### config.mk
export PLATFORM = asap7
export DESIGN_NAME = multiword_add_sequencer
export DESIGN_NICKNAME = d
export VERILOG_FILES = /design/src/rtl/multiword_add_sequencer.sv
export SDC_FILE = /design/constraint.sdc
export NUM_CORES = 1
export LEC_CHECK = 0
export ABC_AREA = 1
export ABC_CLOCK_PERIOD_IN_PS = 170
export CAP_MARGIN = 15
export CORE_MARGIN = 1.5
export CORE_UTILIZATION = 58
export CORNER = BC
export CTS_CLUSTER_DIAMETER = 25
export DETAILED_ROUTE_END_ITERATION = 7
export DONT_BUFFER_PORTS = 1
export GPL_TIMING_DRIVEN = 0
export PLACE_DENSITY = 0.79
export SYNTH_ARGS = -nofsm -noshare
export SYNTH_HDL_FRONTEND = slang
export SYNTH_SLANG_ARGS = --single-unit
### constraint.sdc
# times in ps, capacitances in fF
create_clock -name clk -period 170 [get_ports clk]
set_clock_uncertainty 15 [all_clocks]
set_input_delay 34 -clock clk [delete_from_list [all_inputs] [get_ports clk]]
set_output_delay 34 -clock clk [all_outputs]
set_load 10 [all_outputs]
### src/rtl/multiword_add_sequencer.sv
// Purpose: runs one external WIDTH-bit adder over WORDS slices (LSB first) to form a WIDTH*WORDS-bit add/sub.
// Latency: WORDS+1 cycles from the accept cycle to out_valid; WORDS+2 cycles per operation.
// Backpressure: in_ready only in IDLE; the result holds in DONE until out_ready, and in_valid is ignored meanwhile.
module multiword_add_sequencer #(
  parameter int WIDTH = 32,
  parameter int WORDS = 4
) (
  input  logic                   clk,
  input  logic                   rst_n,
  input  logic                   in_valid,
  output logic                   in_ready,
  input  logic [WIDTH*WORDS-1:0] in_a,
  input  logic [WIDTH*WORDS-1:0] in_b,
  input  logic                   in_sub,
  output logic                   out_valid,
  input  logic                   out_ready,
  output logic [WIDTH*WORDS-1:0] out_sum,
  output logic                   out_cout,
  output logic                   out_ovf,
  output logic                   busy,
  output logic [WIDTH-1:0]       add_a,
  output logic [WIDTH-1:0]       add_b,
  output logic                   add_cin,
  input  logic [WIDTH-1:0]       add_sum,
  input  logic                   add_cout
);

  localparam int N    = WIDTH * WORDS;
  localparam int IDXW = (WORDS > 1) ? $clog2(WORDS) : 1;
  localparam logic [IDXW-1:0] LAST_IDX = IDXW'(WORDS - 1);

  typedef enum logic [1:0] {
    IDLE = 2'd0,
    RUN  = 2'd1,
    DONE = 2'd2
  } state_t;

  state_t          state;
  state_t          state_nxt;
  logic [N-1:0]    a_q;
  logic [N-1:0]    b_q;      // already inverted for subtract
  logic [N-1:0]    sum_q;
  logic            carry_q;
  logic            cout_q;
  logic            ovf_q;
  logic [IDXW-1:0] idx_q;
  logic [31:0]     slice_base;

  assign slice_base = 32'(idx_q) * WIDTH;
  assign out_sum    = sum_q;
  assign out_cout   = cout_q;
  assign out_ovf    = ovf_q;

  // State register; reset aborts any operation in flight.
  always_ff @(posedge clk or negedge rst_n) begin
    if (!rst_n) begin
      state <= IDLE;
    end else begin
      state <= state_nxt;
    end
  end

  // Next state, handshake outputs and adder drive (adder inputs are zero outside RUN).
  always_comb begin
    state_nxt = state;
    in_ready  = 1'b0;
    out_valid = 1'b0;
    busy      = 1'b0;
    add_a     = '0;
    add_b     = '0;
    add_cin   = 1'b0;
    case (state)
      IDLE: begin
        in_ready = 1'b1;
        if (in_valid) state_nxt = RUN;
      end
      RUN: begin
        busy    = 1'b1;
        add_a   = a_q[slice_base +: WIDTH];
        add_b   = b_q[slice_base +: WIDTH];
        add_cin = carry_q;
        if (idx_q == LAST_IDX) state_nxt = DONE;
      end
      DONE: begin
        busy      = 1'b1;
        out_valid = 1'b1;
        if (out_ready) state_nxt = IDLE;
      end
      default: state_nxt = IDLE;
    endcase
  end

  // Operand capture at accept, slice-by-slice result collection during RUN.
  always_ff @(posedge clk or negedge rst_n) begin
    if (!rst_n) begin
      a_q     <= '0;
      b_q     <= '0;
      sum_q   <= '0;
      carry_q <= 1'b0;
      cout_q  <= 1'b0;
      ovf_q   <= 1'b0;
      idx_q   <= '0;
    end else begin
      case (state)
        IDLE: begin
          if (in_valid) begin
            a_q     <= in_a;
            b_q     <= in_sub ? ~in_b : in_b;
            carry_q <= in_sub;
            idx_q   <= '0;
          end
        end
        RUN: begin
          sum_q[slice_base +: WIDTH] <= add_sum;
          carry_q                    <= add_cout;
          if (idx_q == LAST_IDX) begin
            // Top slice: final carry and signed overflow of the full-width op.
            cout_q <= add_cout;
            ovf_q  <= (a_q[N-1] == b_q[N-1]) && (add_sum[WIDTH-1] != a_q[N-1]);
          end else begin
            idx_q <= idx_q + 1'b1;
          end
        end
        default: ;
      endcase
    end
  end

endmodule
# Word-level counts from Yosys, hierarchy flattened
# Cells that the tools add are included.
# word_totals
reg_bits,391
word_cells,50
# classes
add_sub_neg,2
eq_ne,9
shift,4
mux,17
bitwise,1
reduce_logical,9
# ops
operator,count
indexed part select 128 x 8 -> 32 bit,2
bitwise mux 128 bit,1
two-way mux 128 bit,1
inverter 128 bit,1
variable shift 32 x 34 -> 128 bit (first input constant),1
indexed part select 32 x 34 -> 128 bit,1
two-way mux 32 bit,2
negation 7 -> 34 bit,1
two-way mux 2 bit,5
inequality test 2 bit (second input constant),4
case mux 2 bit (3 select lines),1
AND reduction 2 bit,3
AND reduction 3 bit,2
two-way mux 1 bit,5
equality test 2 bit (second input constant),2
case mux 2 bit (2 select lines),1
adder 2 x 1 -> 2 bit (second input constant),1
equality test 2 x 1 -> 1 bit (second input constant),1
logical NOT 2 bit,1
case mux 1 bit (2 select lines),1
nonzero test 2 bit,1
OR reduction 2 bit,1
equality test 1 bit,1
logical AND 1 bit,1
inequality test 1 bit,1

# Logic depth before layout (Yosys ltp)
# Gate-level depths: netlist of the first run.
# logic_depth
word_depth,3
depth_mapped,8
depth_no_buf,5

# Worst setup path after synthesis of the first run
# Ideal clock, no wire load.
# synth_path
path_kind,flip-flop to output port
from,register state[0]
to,output port add_a[10]
arrival_time_ps,171.9
required_ps,121.0
path_slack_ps,-50.9
stages_incl_launch_ff,7
path_buffers,3
path_cell_list,DFFASRHQNx1 BUFx3 INVx1 NAND2x1 BUFx3 BUFx4f AOI21x1
# synth_between
elab_chain_cells,2
# synth_rtl
element,line_no,text
from (decl),38,state_t state;
from (signal assigned),59,state <= state_nxt;
equality test 2 x 1 -> 1 bit,72,case (state)
two-way mux 32 bit,72,
to (decl),21,"output logic [WIDTH-1:0] add_a,"
# Every way passes these cells.

# Final worst setup path of the first run
# layout_path
from,register idx_q[0]
to,output port add_a[19]
# layout_between
elab_chain_cells,2
# layout_rtl
element,line_no,text
from (decl),46,logic [IDXW-1:0] idx_q;
from (signal assigned),121,idx_q <= idx_q + 1'b1;
indexed part select 128 x 8 -> 32 bit,79,add_a = a_q[slice_base +: WIDTH];
two-way mux 32 bit,72,
# Every way passes these cells.

==> impl_results.rst, run 1 <==
.. list-table::
   :header-rows: 1

   * - Metric
     - Value
   * - Result of the run
     - finished with violations
   * - Violated checks
     - negative hold slack, max-slew violations, negative setup slack
   * - Internal
     - 13.84 mW
   * - Most used cells in the layout excluding fill and tap cells
     - BUFx2_ASAP7_75t_R, OAI21x1_ASAP7_75t_R, DFFASRHQNx1_ASAP7_75t_R, TIEHIx1_ASAP7_75t_R, NOR2x1_ASAP7_75t_R
   * - Peak supply drop
     - 21900 µV
   * - Top area cells in the synthesized netlist
     - DFFASRHQNx1_ASAP7_75t_R, OAI21x1_ASAP7_75t_R, NOR2x1_ASAP7_75t_R
   * - Worst setup SP type
     - register
   * - Normalized max-slew margin
     - -41.06%
   * - Core Region
     - between 500 and 600 µm²
   * - Power per Cell Area
     - 58990 nW/µm²
   * - Via count of the first global-routing pass
     - 22.70k
   * - CP endpoint kind
     - output pin
   * - Worst reg2reg startpoint
     - state[0]
   * - Clock slew at reported path FFs
     - 20 ps
   * - Share of total power consumed by net switching
     - approximately half
   * - DRC
     - 0
   * - Peak per-stage delay on the critical path
     - 44 ps
   * - Area grow syn2layout
     - 51.60%
   * - Drt total wl
     - 12.84 mm
   * - Synth unique cells
     - 23
   * - Register cell area after layout
     - 148.2 µm²
   * - Pin count of the biggest net entering global routing
     - 392
   * - Vias after detailed routing
     - 31.06k
   * - Endpoint of the worst register-to-register path
     - a_q[106]
   * - Hold path endpoint
     - a_q[59]
   * - Number of buffers added by the clock tree synthesis step
     - 21
   * - Reg2Reg Depth
     - 9
   * - Multi-input logic area
     - ~160 µm²
   * - Fraction of the yosys area taken by sequential cells
     - around 47%
   * - Die Outline Area
     - slightly below 700 µm²
   * - Netlist area before placement
     - ~320 µm²
   * - Cell type of the slowest stage on the worst timing path
     - DFFASRHQNx1_ASAP7_75t_R
   * - Critical Path RT
     - 121 ps
   * - Portion of total power attributed to sequential cells
     - 26.2%
   * - Global-route layer with the greatest usage
     - M3
   * - Synth Register Bits
     - around 400
   * - Clock insertion delay at the later pin of the skew report
     - 72 ps
   * - Cell Chain, Critical Path
     - BUFx6f -> INVx6 -> BUFx12f -> BUFx12f -> NOR2x1 -> OAI21x1 -> AOI21x1
   * - Number of setup violations in the final report
     - 653
   * - Final max-slew violation count
     - roughly 220
   * - Smallest setup slack after layout
     - -135.8 ps
   * - Sum of overflow across all layers after global routing
     - 0
   * - Sinks on the clock net
     - 391
   * - Max Clk Rate
     - 3271 MHz
   * - Measured slew at the worst slew-check pin
     - 451.4 ps
   * - Hold Crit Depth
     - 5
   * - First-pass DRT Iterations
     - 4
   * - Total power of the final layout
     - roughly 28 mW
   * - Share of the cycle needed by the critical path after routing
     - 179.9%
   * - Remaining antenna violation count
     - 0
   * - Setup repair after global routing missed its margin
     - true
   * - Hold path startpoint
     - in_a[59]
   * - Deepest clock path buffer count
     - 3
   * - Count of H-tree levels built during CTS
     - 1
   * - M3 capacity usage during global routing
     - 32.70%
   * - Detailed-route wire length per cell
     - 3.183 µm
   * - Number of top-level design ports
     - 492
   * - Fraction of M4 tracks used by global routing
     - 6.682%
   * - Initial Util
     - 58.53%
   * - Overall Global Routing Usage
     - 15.48%
   * - Post-Route Hold Slack
     - -15.55 ps
   * - Category of the most critical setup path
     - register to output pin
   * - Post-synth top area share
     - 46.75%
   * - Kind of path behind the tightest hold check
     - input port to register
   * - Number of nets in the layout
     - approximately 4.1k
   * - Mean instance size in the synthesized netlist
     - roughly 0.15 µm²
   * - Hold violation total from the final report
     - 58
   * - Core Rows
     - between 80 and 90
   * - Synthesis Warnings
     - 1
   * - ANT cells
     - 0
   * - # fillers
     - 1404
   * - Quantity of I/O buffers inserted on ports
     - 0
   * - Instance count of the mapped netlist
     - 2107
   * - Routed vias/inst
     - 7.697
   * - Post-place setup slack
     - -53.34 ps
   * - Leakage power total
     - around 260 nW
   * - Fraction of M2 tracks used by global routing
     - 31.19%
   * - Number of DRC violations after detailed-routing iteration 0
     - 723
   * - Cell type with the largest total area after synthesis
     - DFFASRHQNx1_ASAP7_75t_R
   * - Fraction of layout cells with a size suffix above 1
     - between 40% and 50%
   * - P_sw
     - 14.51 mW
   * - Highest fanout seen on the critical path
     - 10
   * - Count of maximum capacitance violations
     - 0
   * - Die Width
     - 26.38 µm
   * - HPWL after DPL
     - ~6.4 mm
   * - CTS tree
     - built
   * - Global-route wire length before repair
     - 13.58 mm
   * - FF-to-FF setup slack
     - -67 ps
   * - Gpl congestion
     - 0.6218
   * - Final critical delay including setup and external delays
     - 305.8 ps
   * - WP data arrival
     - approximately 260 ps
   * - Cell repeated most along the worst path
     - BUFx12f_ASAP7_75t_R
   * - CTS Root Buffer Type
     - BUFx8_ASAP7_75t_R
   * - Clk network pwr share
     - under 10%
   * - Combinational fraction of design power
     - 64.5%
   * - Overall die height
     - 26.38 µm
   * - Most common cell after layout, fill and taps aside
     - BUFx2_ASAP7_75t_R
## registers in the layout (all words and copies together) (netlist names)
| register | cells |
|---|---|
| out_ovf | 1 |
| idx_q | 2 |
| out_sum | 128 |
| a_q | 128 |
| state | 2 |
| out_cout | 1 |
| carry_q | 1 |
| b_q | 128 |
## cell usage after synthesis
library cell             count
TIEHIx1_ASAP7_75t_R          1
AO21x1_ASAP7_75t_R         130
AND2x2_ASAP7_75t_R           2
NAND2x2_ASAP7_75t_R          4
INVx1_ASAP7_75t_R          166
BUFx4f_ASAP7_75t_R           3
OR2x2_ASAP7_75t_R            1
INVx2_ASAP7_75t_R            2
OAI21x1_ASAP7_75t_R        391
NOR2x2_ASAP7_75t_R           1
NOR3x1_ASAP7_75t_R           1
XNOR2x2_ASAP7_75t_R        128
NAND2x1_ASAP7_75t_R        137
BUFx4_ASAP7_75t_R            1
AOI21x1_ASAP7_75t_R        193
BUFx6f_ASAP7_75t_R          13
NAND3x2_ASAP7_75t_R          1
BUFx3_ASAP7_75t_R           31
DFFASRHQNx1_ASAP7_75t_R    391
NOR2x1_ASAP7_75t_R         392
BUFx2_ASAP7_75t_R          116
INVx3_ASAP7_75t_R            1
AND3x1_ASAP7_75t_R           1
## how the worst max path moves through the flow
stage                     startpoint  slack (ps)         to  cells past startpoint
final                       idx_q[0]        -136  add_a[19]                      7
after global routing        idx_q[0]        -140  add_b[25]                      7
after CTS                   idx_q[0]        -124   add_a[6]                      7
after detailed placement    state[0]         -53  add_a[19]                      6
after global placement      state[0]         -54  add_a[19]                      6
after floorplan             idx_q[0]         -29  add_a[31]                      7
## power by group through the flow
stage          sequential [mW]  combinational, mW  clock [mW]
6_report                  7.44               18.3        2.62
3_5_place_dp              7.33               14.5           0
2_1_floorplan             7.18               13.2           0
3_3_place_gp              7.29               14.3           0
4_1_cts                   7.26               15.8        2.57
5_1_grt                   7.47               18.6        2.67
## repair_timing
item	CTS	global route
endpoints found under the setup margin	581	589
setup buffers	34	16
gates resized for setup	132	270
hold endpoints to repair	779	349
hold buffers	553	674
pin swaps	56	52
cloned	20	32
## critical path, delay by kind of cell (launching register included)
family / cells / cell delay, ps
buffers and inverters: 4 / 64
DFF: 1 / 44
AOI/OAI and AO/OA: 2 / 46
and+or+nand+nor: 1 / 11
## cell families (layout without fill, tap and decap cells)
group,Yosys count,count (layout),share of synthesized area [%]
buffers and inverters,333,1697,6.613
flip-flops,391,391,46.75
XOR/XNOR,128,128,6.475
AO/OA/AOI/OAI,714,714,25.07
AND/OR/NAND/NOR,540,542,15.08
other,1,391,0.01380
## layer usage
metal	routed length, µm	part of all wire [%]
M7	31	0.24
M6	13	0.10
M5	1043	8.1
M4	2089	16
M3	6660	52
M2	3004	23
## area by class of cell
cell class / count / share of cell area [%]
Tap cell: 172 / 1.043
Inverter: 169 / 1.589
Tie cell: 391 / 3.558
Sequential cell: 391 / 30.84
Timing Repair Buffer: 1328 / 22.19
Buffer: 163 / 5.703
Clock inverter: 8 / 0.1850
Clock buffer: 29 / 1.629
Multi-Input combinational cell: 1384 / 33.27
## per-stage QoR
step           TNS (ps)  cells  util (%)  hold WS (ps)  area [µm²]
4_1_cts          -32011   3312     76.00        -61.31       411.7
2_1_floorplan     -3981   2497         -         2.097       347.0
3_5_place_dp     -11786   2669     64.98         14.39       352.0
6_report         -31639   4035     88.74        -15.55       480.7
5_1_grt          -33108   4035     88.74        -17.56       480.7
3_3_place_gp     -12055   2669     64.98         16.45       352.0
Power figures use the tool's default switching activity.
==> run 2, diff against run 1 <==
Settings changed: CORE_ASPECT_RATIO set to 0.8, CORE_MARGIN 1.5 to 1.2.
==> run 2 against run 1 <==
The flow still finishes with violations (negative hold slack, max-slew violations, negative setup slack). Hold slack got worse by 3.1 ps. First-iteration DRC count is 27% higher. Sequential power rose by 3.9%. Sequential cell count is the same. Setup slack better by 3.7 ps. Final area increased by 3.4%. Total power grew 5.0%. Sequential share of layout area shrank 1.0 points. Cell count grew 2.7%.
==> impl_results.rst, run 2 (synthesis gave the netlist of run 1 again) <==
.. list-table::
   :header-rows: 1

   * - Metric
     - Value
   * - Fraction of layout cells with a size suffix above 1
     - 51.66% (+3.3 points)
   * - Clock insertion delay at the later pin of the skew report
     - 71 ps (about the same)
   * - Global-route wire length before repair
     - 14.48 mm (+6.7%)
   * - Count of maximum capacitance violations
     - 0 (unchanged)
   * - Gpl congestion
     - 0.5971 (-4.0%)
   * - Sum of routed wire segments on M2
     - 3.051 mm (+1.6%)
   * - Peak supply drop
     - 33540 µV (+53%)
   * - Remaining antenna violation count
     - 0 (unchanged)
   * - Leakage power total
     - 285.0 nW (+8.3%)
   * - Share of the cycle needed by the critical path after routing
     - 177.7% (-2.2 points)
   * - Setup repair after global routing missed its margin
     - true
   * - Number of nets in the layout
     - 4233 (+2.2%)
   * - Initial Util
     - 59.24% (+0.71 points)
   * - Overall die height
     - 23.31 µm (-12%)
   * - Worst setup SP type
     - register
   * - Deepest clock path buffer count
     - 3 (unchanged)
   * - Power per Cell Area
     - 59900 nW/µm² (+1.5%)
   * - Final-layout setup total negative slack
     - -46173 ps (-14534 ps)
   * - Vias after detailed routing
     - 32.43k (+4.4%)
   * - Placed standard-cell area
     - 353.4 µm² (+0.41%)
   * - Hold violation total from the final report
     - 42 (-28%)
   * - CTS tree
     - built
   * - Highest fanout seen on the critical path
     - 7 (-3)
   * - Number of top-level design ports
     - 492 (unchanged)
   * - Via count of the first global-routing pass
     - 23.72k (+4.5%)
   * - Final non-filler cell area
     - 497.0 µm² (+3.4%)
   * - Category of the most critical setup path
     - register to output pin
   * - Clock slew at reported path FFs
     - 18 ps (-3 ps)
   * - ANT cells
     - 0 (unchanged)
   * - Result of the run
     - finished with violations
   * - Area grow syn2layout
     - 56.75%
   * - Final max-slew violation count
     - 35 (-84%)
   * - Number of buffers added by the clock tree synthesis step
     - 20 (-4.8%)
   * - Drt total wl
     - 13.45 mm (+4.8%)
   * - CP endpoint kind
     - output pin
   * - Number of setup violations in the final report
     - 712 (+9.0%)
   * - Post-place setup slack
     - -52.50 ps (+0.8391 ps)
   * - Most used cells in the layout excluding fill and tap cells
     - BUFx2_ASAP7_75t_R, OAI21x1_ASAP7_75t_R, DFFASRHQNx1_ASAP7_75t_R, TIEHIx1_ASAP7_75t_R, NOR2x1_ASAP7_75t_R
   * - Number of cells in the finished layout apart from fillers
     - 4144 (+2.7%)
   * - Max Clk Rate
     - 3310 MHz (+1.2%)
   * - Core Rows
     - 76 (-12%)
   * - First-pass DRT Iterations
     - 6 (+2)
   * - Routed vias/inst
     - 7.825 (+1.7%)
   * - Number of DRC violations after detailed-routing iteration 0
     - 920 (+27%)
   * - M3 wire length
     - 6.695 mm (+0.53%)
   * - Detailed-route wire length per cell
     - 3.247 µm (+2.0%)
   * - HPWL after DPL
     - 6.272 mm (-2.2%)
   * - Most common cell after layout, fill and taps aside
     - BUFx2_ASAP7_75t_R
   * - Final critical delay including setup and external delays
     - 302.1 ps (-3.685 ps)
   * - Kind of path behind the tightest hold check
     - input port to register
   * - Quantity of I/O buffers inserted on ports
     - 0 (unchanged)
   * - Critical Path RT
     - 121 ps (about the same)
   * - Normalized max-slew margin
     - -9.146% (+32 points)
   * - Number of cells in the design after placement
     - 2690 (+0.79%)
   * - Pin count of the biggest net entering global routing
     - 176 (-55%)
   * - Sum of overflow across all layers after global routing
     - 0 (unchanged)
   * - Die Outline Area
     - 665.3 µm² (-4.4%)
   * - Routed wire length on M4
     - 2.535 mm (+21%)
   * - Count of H-tree levels built during CTS
     - 1 (unchanged)
   * - Overall Global Routing Usage
     - 17.49% (+2.0 points)
   * - Post-Route Hold Slack
     - -18.62 ps (-3.064 ps)
   * - Core Region
     - 535.2 µm² (-1.2%)
   * - Die Width
     - 28.54 µm (+8.2%)
   * - Smallest setup slack after layout
     - -132.1 ps (+3.685 ps)
   * - CTS Root Buffer Type
     - BUFx8_ASAP7_75t_R
   * - WP data arrival
     - 253 ps (-4 ps)
   * - Sinks on the clock net
     - 391 (unchanged)
   * - Measured slew at the worst slew-check pin
     - 349.3 ps (-102.1 ps)
   * - Violated checks
     - negative hold slack, max-slew violations, negative setup slack
   * - DRC
     - 0 (unchanged)
-- run 2: area by class of cell --
| cell class | instances | area, µm² |
|---|---|---|
| multi-input cells | 1383 | 157.1 |
| flip-flops and latches | 391 | 148.2 |
| repair buffers | 1423 | 119.8 |
| fillers | 1095 | 38.23 |
| plain buffers | 160 | 29.80 |
| tie cells | 391 | 17.10 |
| inverters | 169 | 11.37 |
| clock buffers | 27 | 7.203 |
| well taps | 191 | 5.570 |
| clock inverters | 9 | 0.7873 |
-- run 2: per-stage QoR --
stage	power, mW	util, %	hold WS (ps)
floorplan	20.34	-	2.097
global placement	21.63	65.87	17.29
detailed placement	21.86	66.03	2.180
CTS	27.66	81.61	-45.48
global route	30.08	92.86	-20.64
finish	29.77	92.86	-18.62
-- run 2: worst max-delay path, stage by stage (launching register included) --
cell and delay, ps:
DFFASRHQNx1_ASAP7_75t_R 43, BUFx6f_ASAP7_75t_R 16, INVx6_ASAP7_75t_R 8, BUFx12f_ASAP7_75t_R 14, BUFx6f_ASAP7_75t_R 23, NOR2x1_ASAP7_75t_R 11, OAI21x1_ASAP7_75t_R 12, AOI21x1_ASAP7_75t_R 36
-- run 2: what timing repair did --
item	in CTS	in global routing
hold buffers	571	692
setup buffers	64	32
endpoints found under the hold margin	604	259
endpoints found under the setup margin	580	712
pin swaps	104	54
cloned	57	10
-- run 2: worst paths after layout --
kind                          start        to  slack [ps]  cells after the start
max                        idx_q[0]  add_a[8]        -132                      7
min in group asynchronous     rst_n  b_q[110]          14                      7
min                        in_a[69]   a_q[69]         -19                      5
max in group asynchronous     rst_n   a_q[20]         -64                      8
min reg2reg                 a_q[53]   a_q[53]          26                      1
max reg2reg                state[1]  idx_q[0]         -91                     12
-- run 2: routing by layer --
metal	up-vias	track usage, %	share of wire (%)
M1	9989	-	-
M2	16564	36.38	23
M3	4842	36.90	50
M4	994	7.140	19
M5	32	5.330	8.3
M6	4	0.02734	0.28
M7	-	0.1538	0.082
-- run 2: power breakdown --
part	switching (mW)	total, mW	internal, mW
clock network	1.31	2.53	1.22
registers	1.66	7.73	6.07
logic	12.1	19.5	7.38
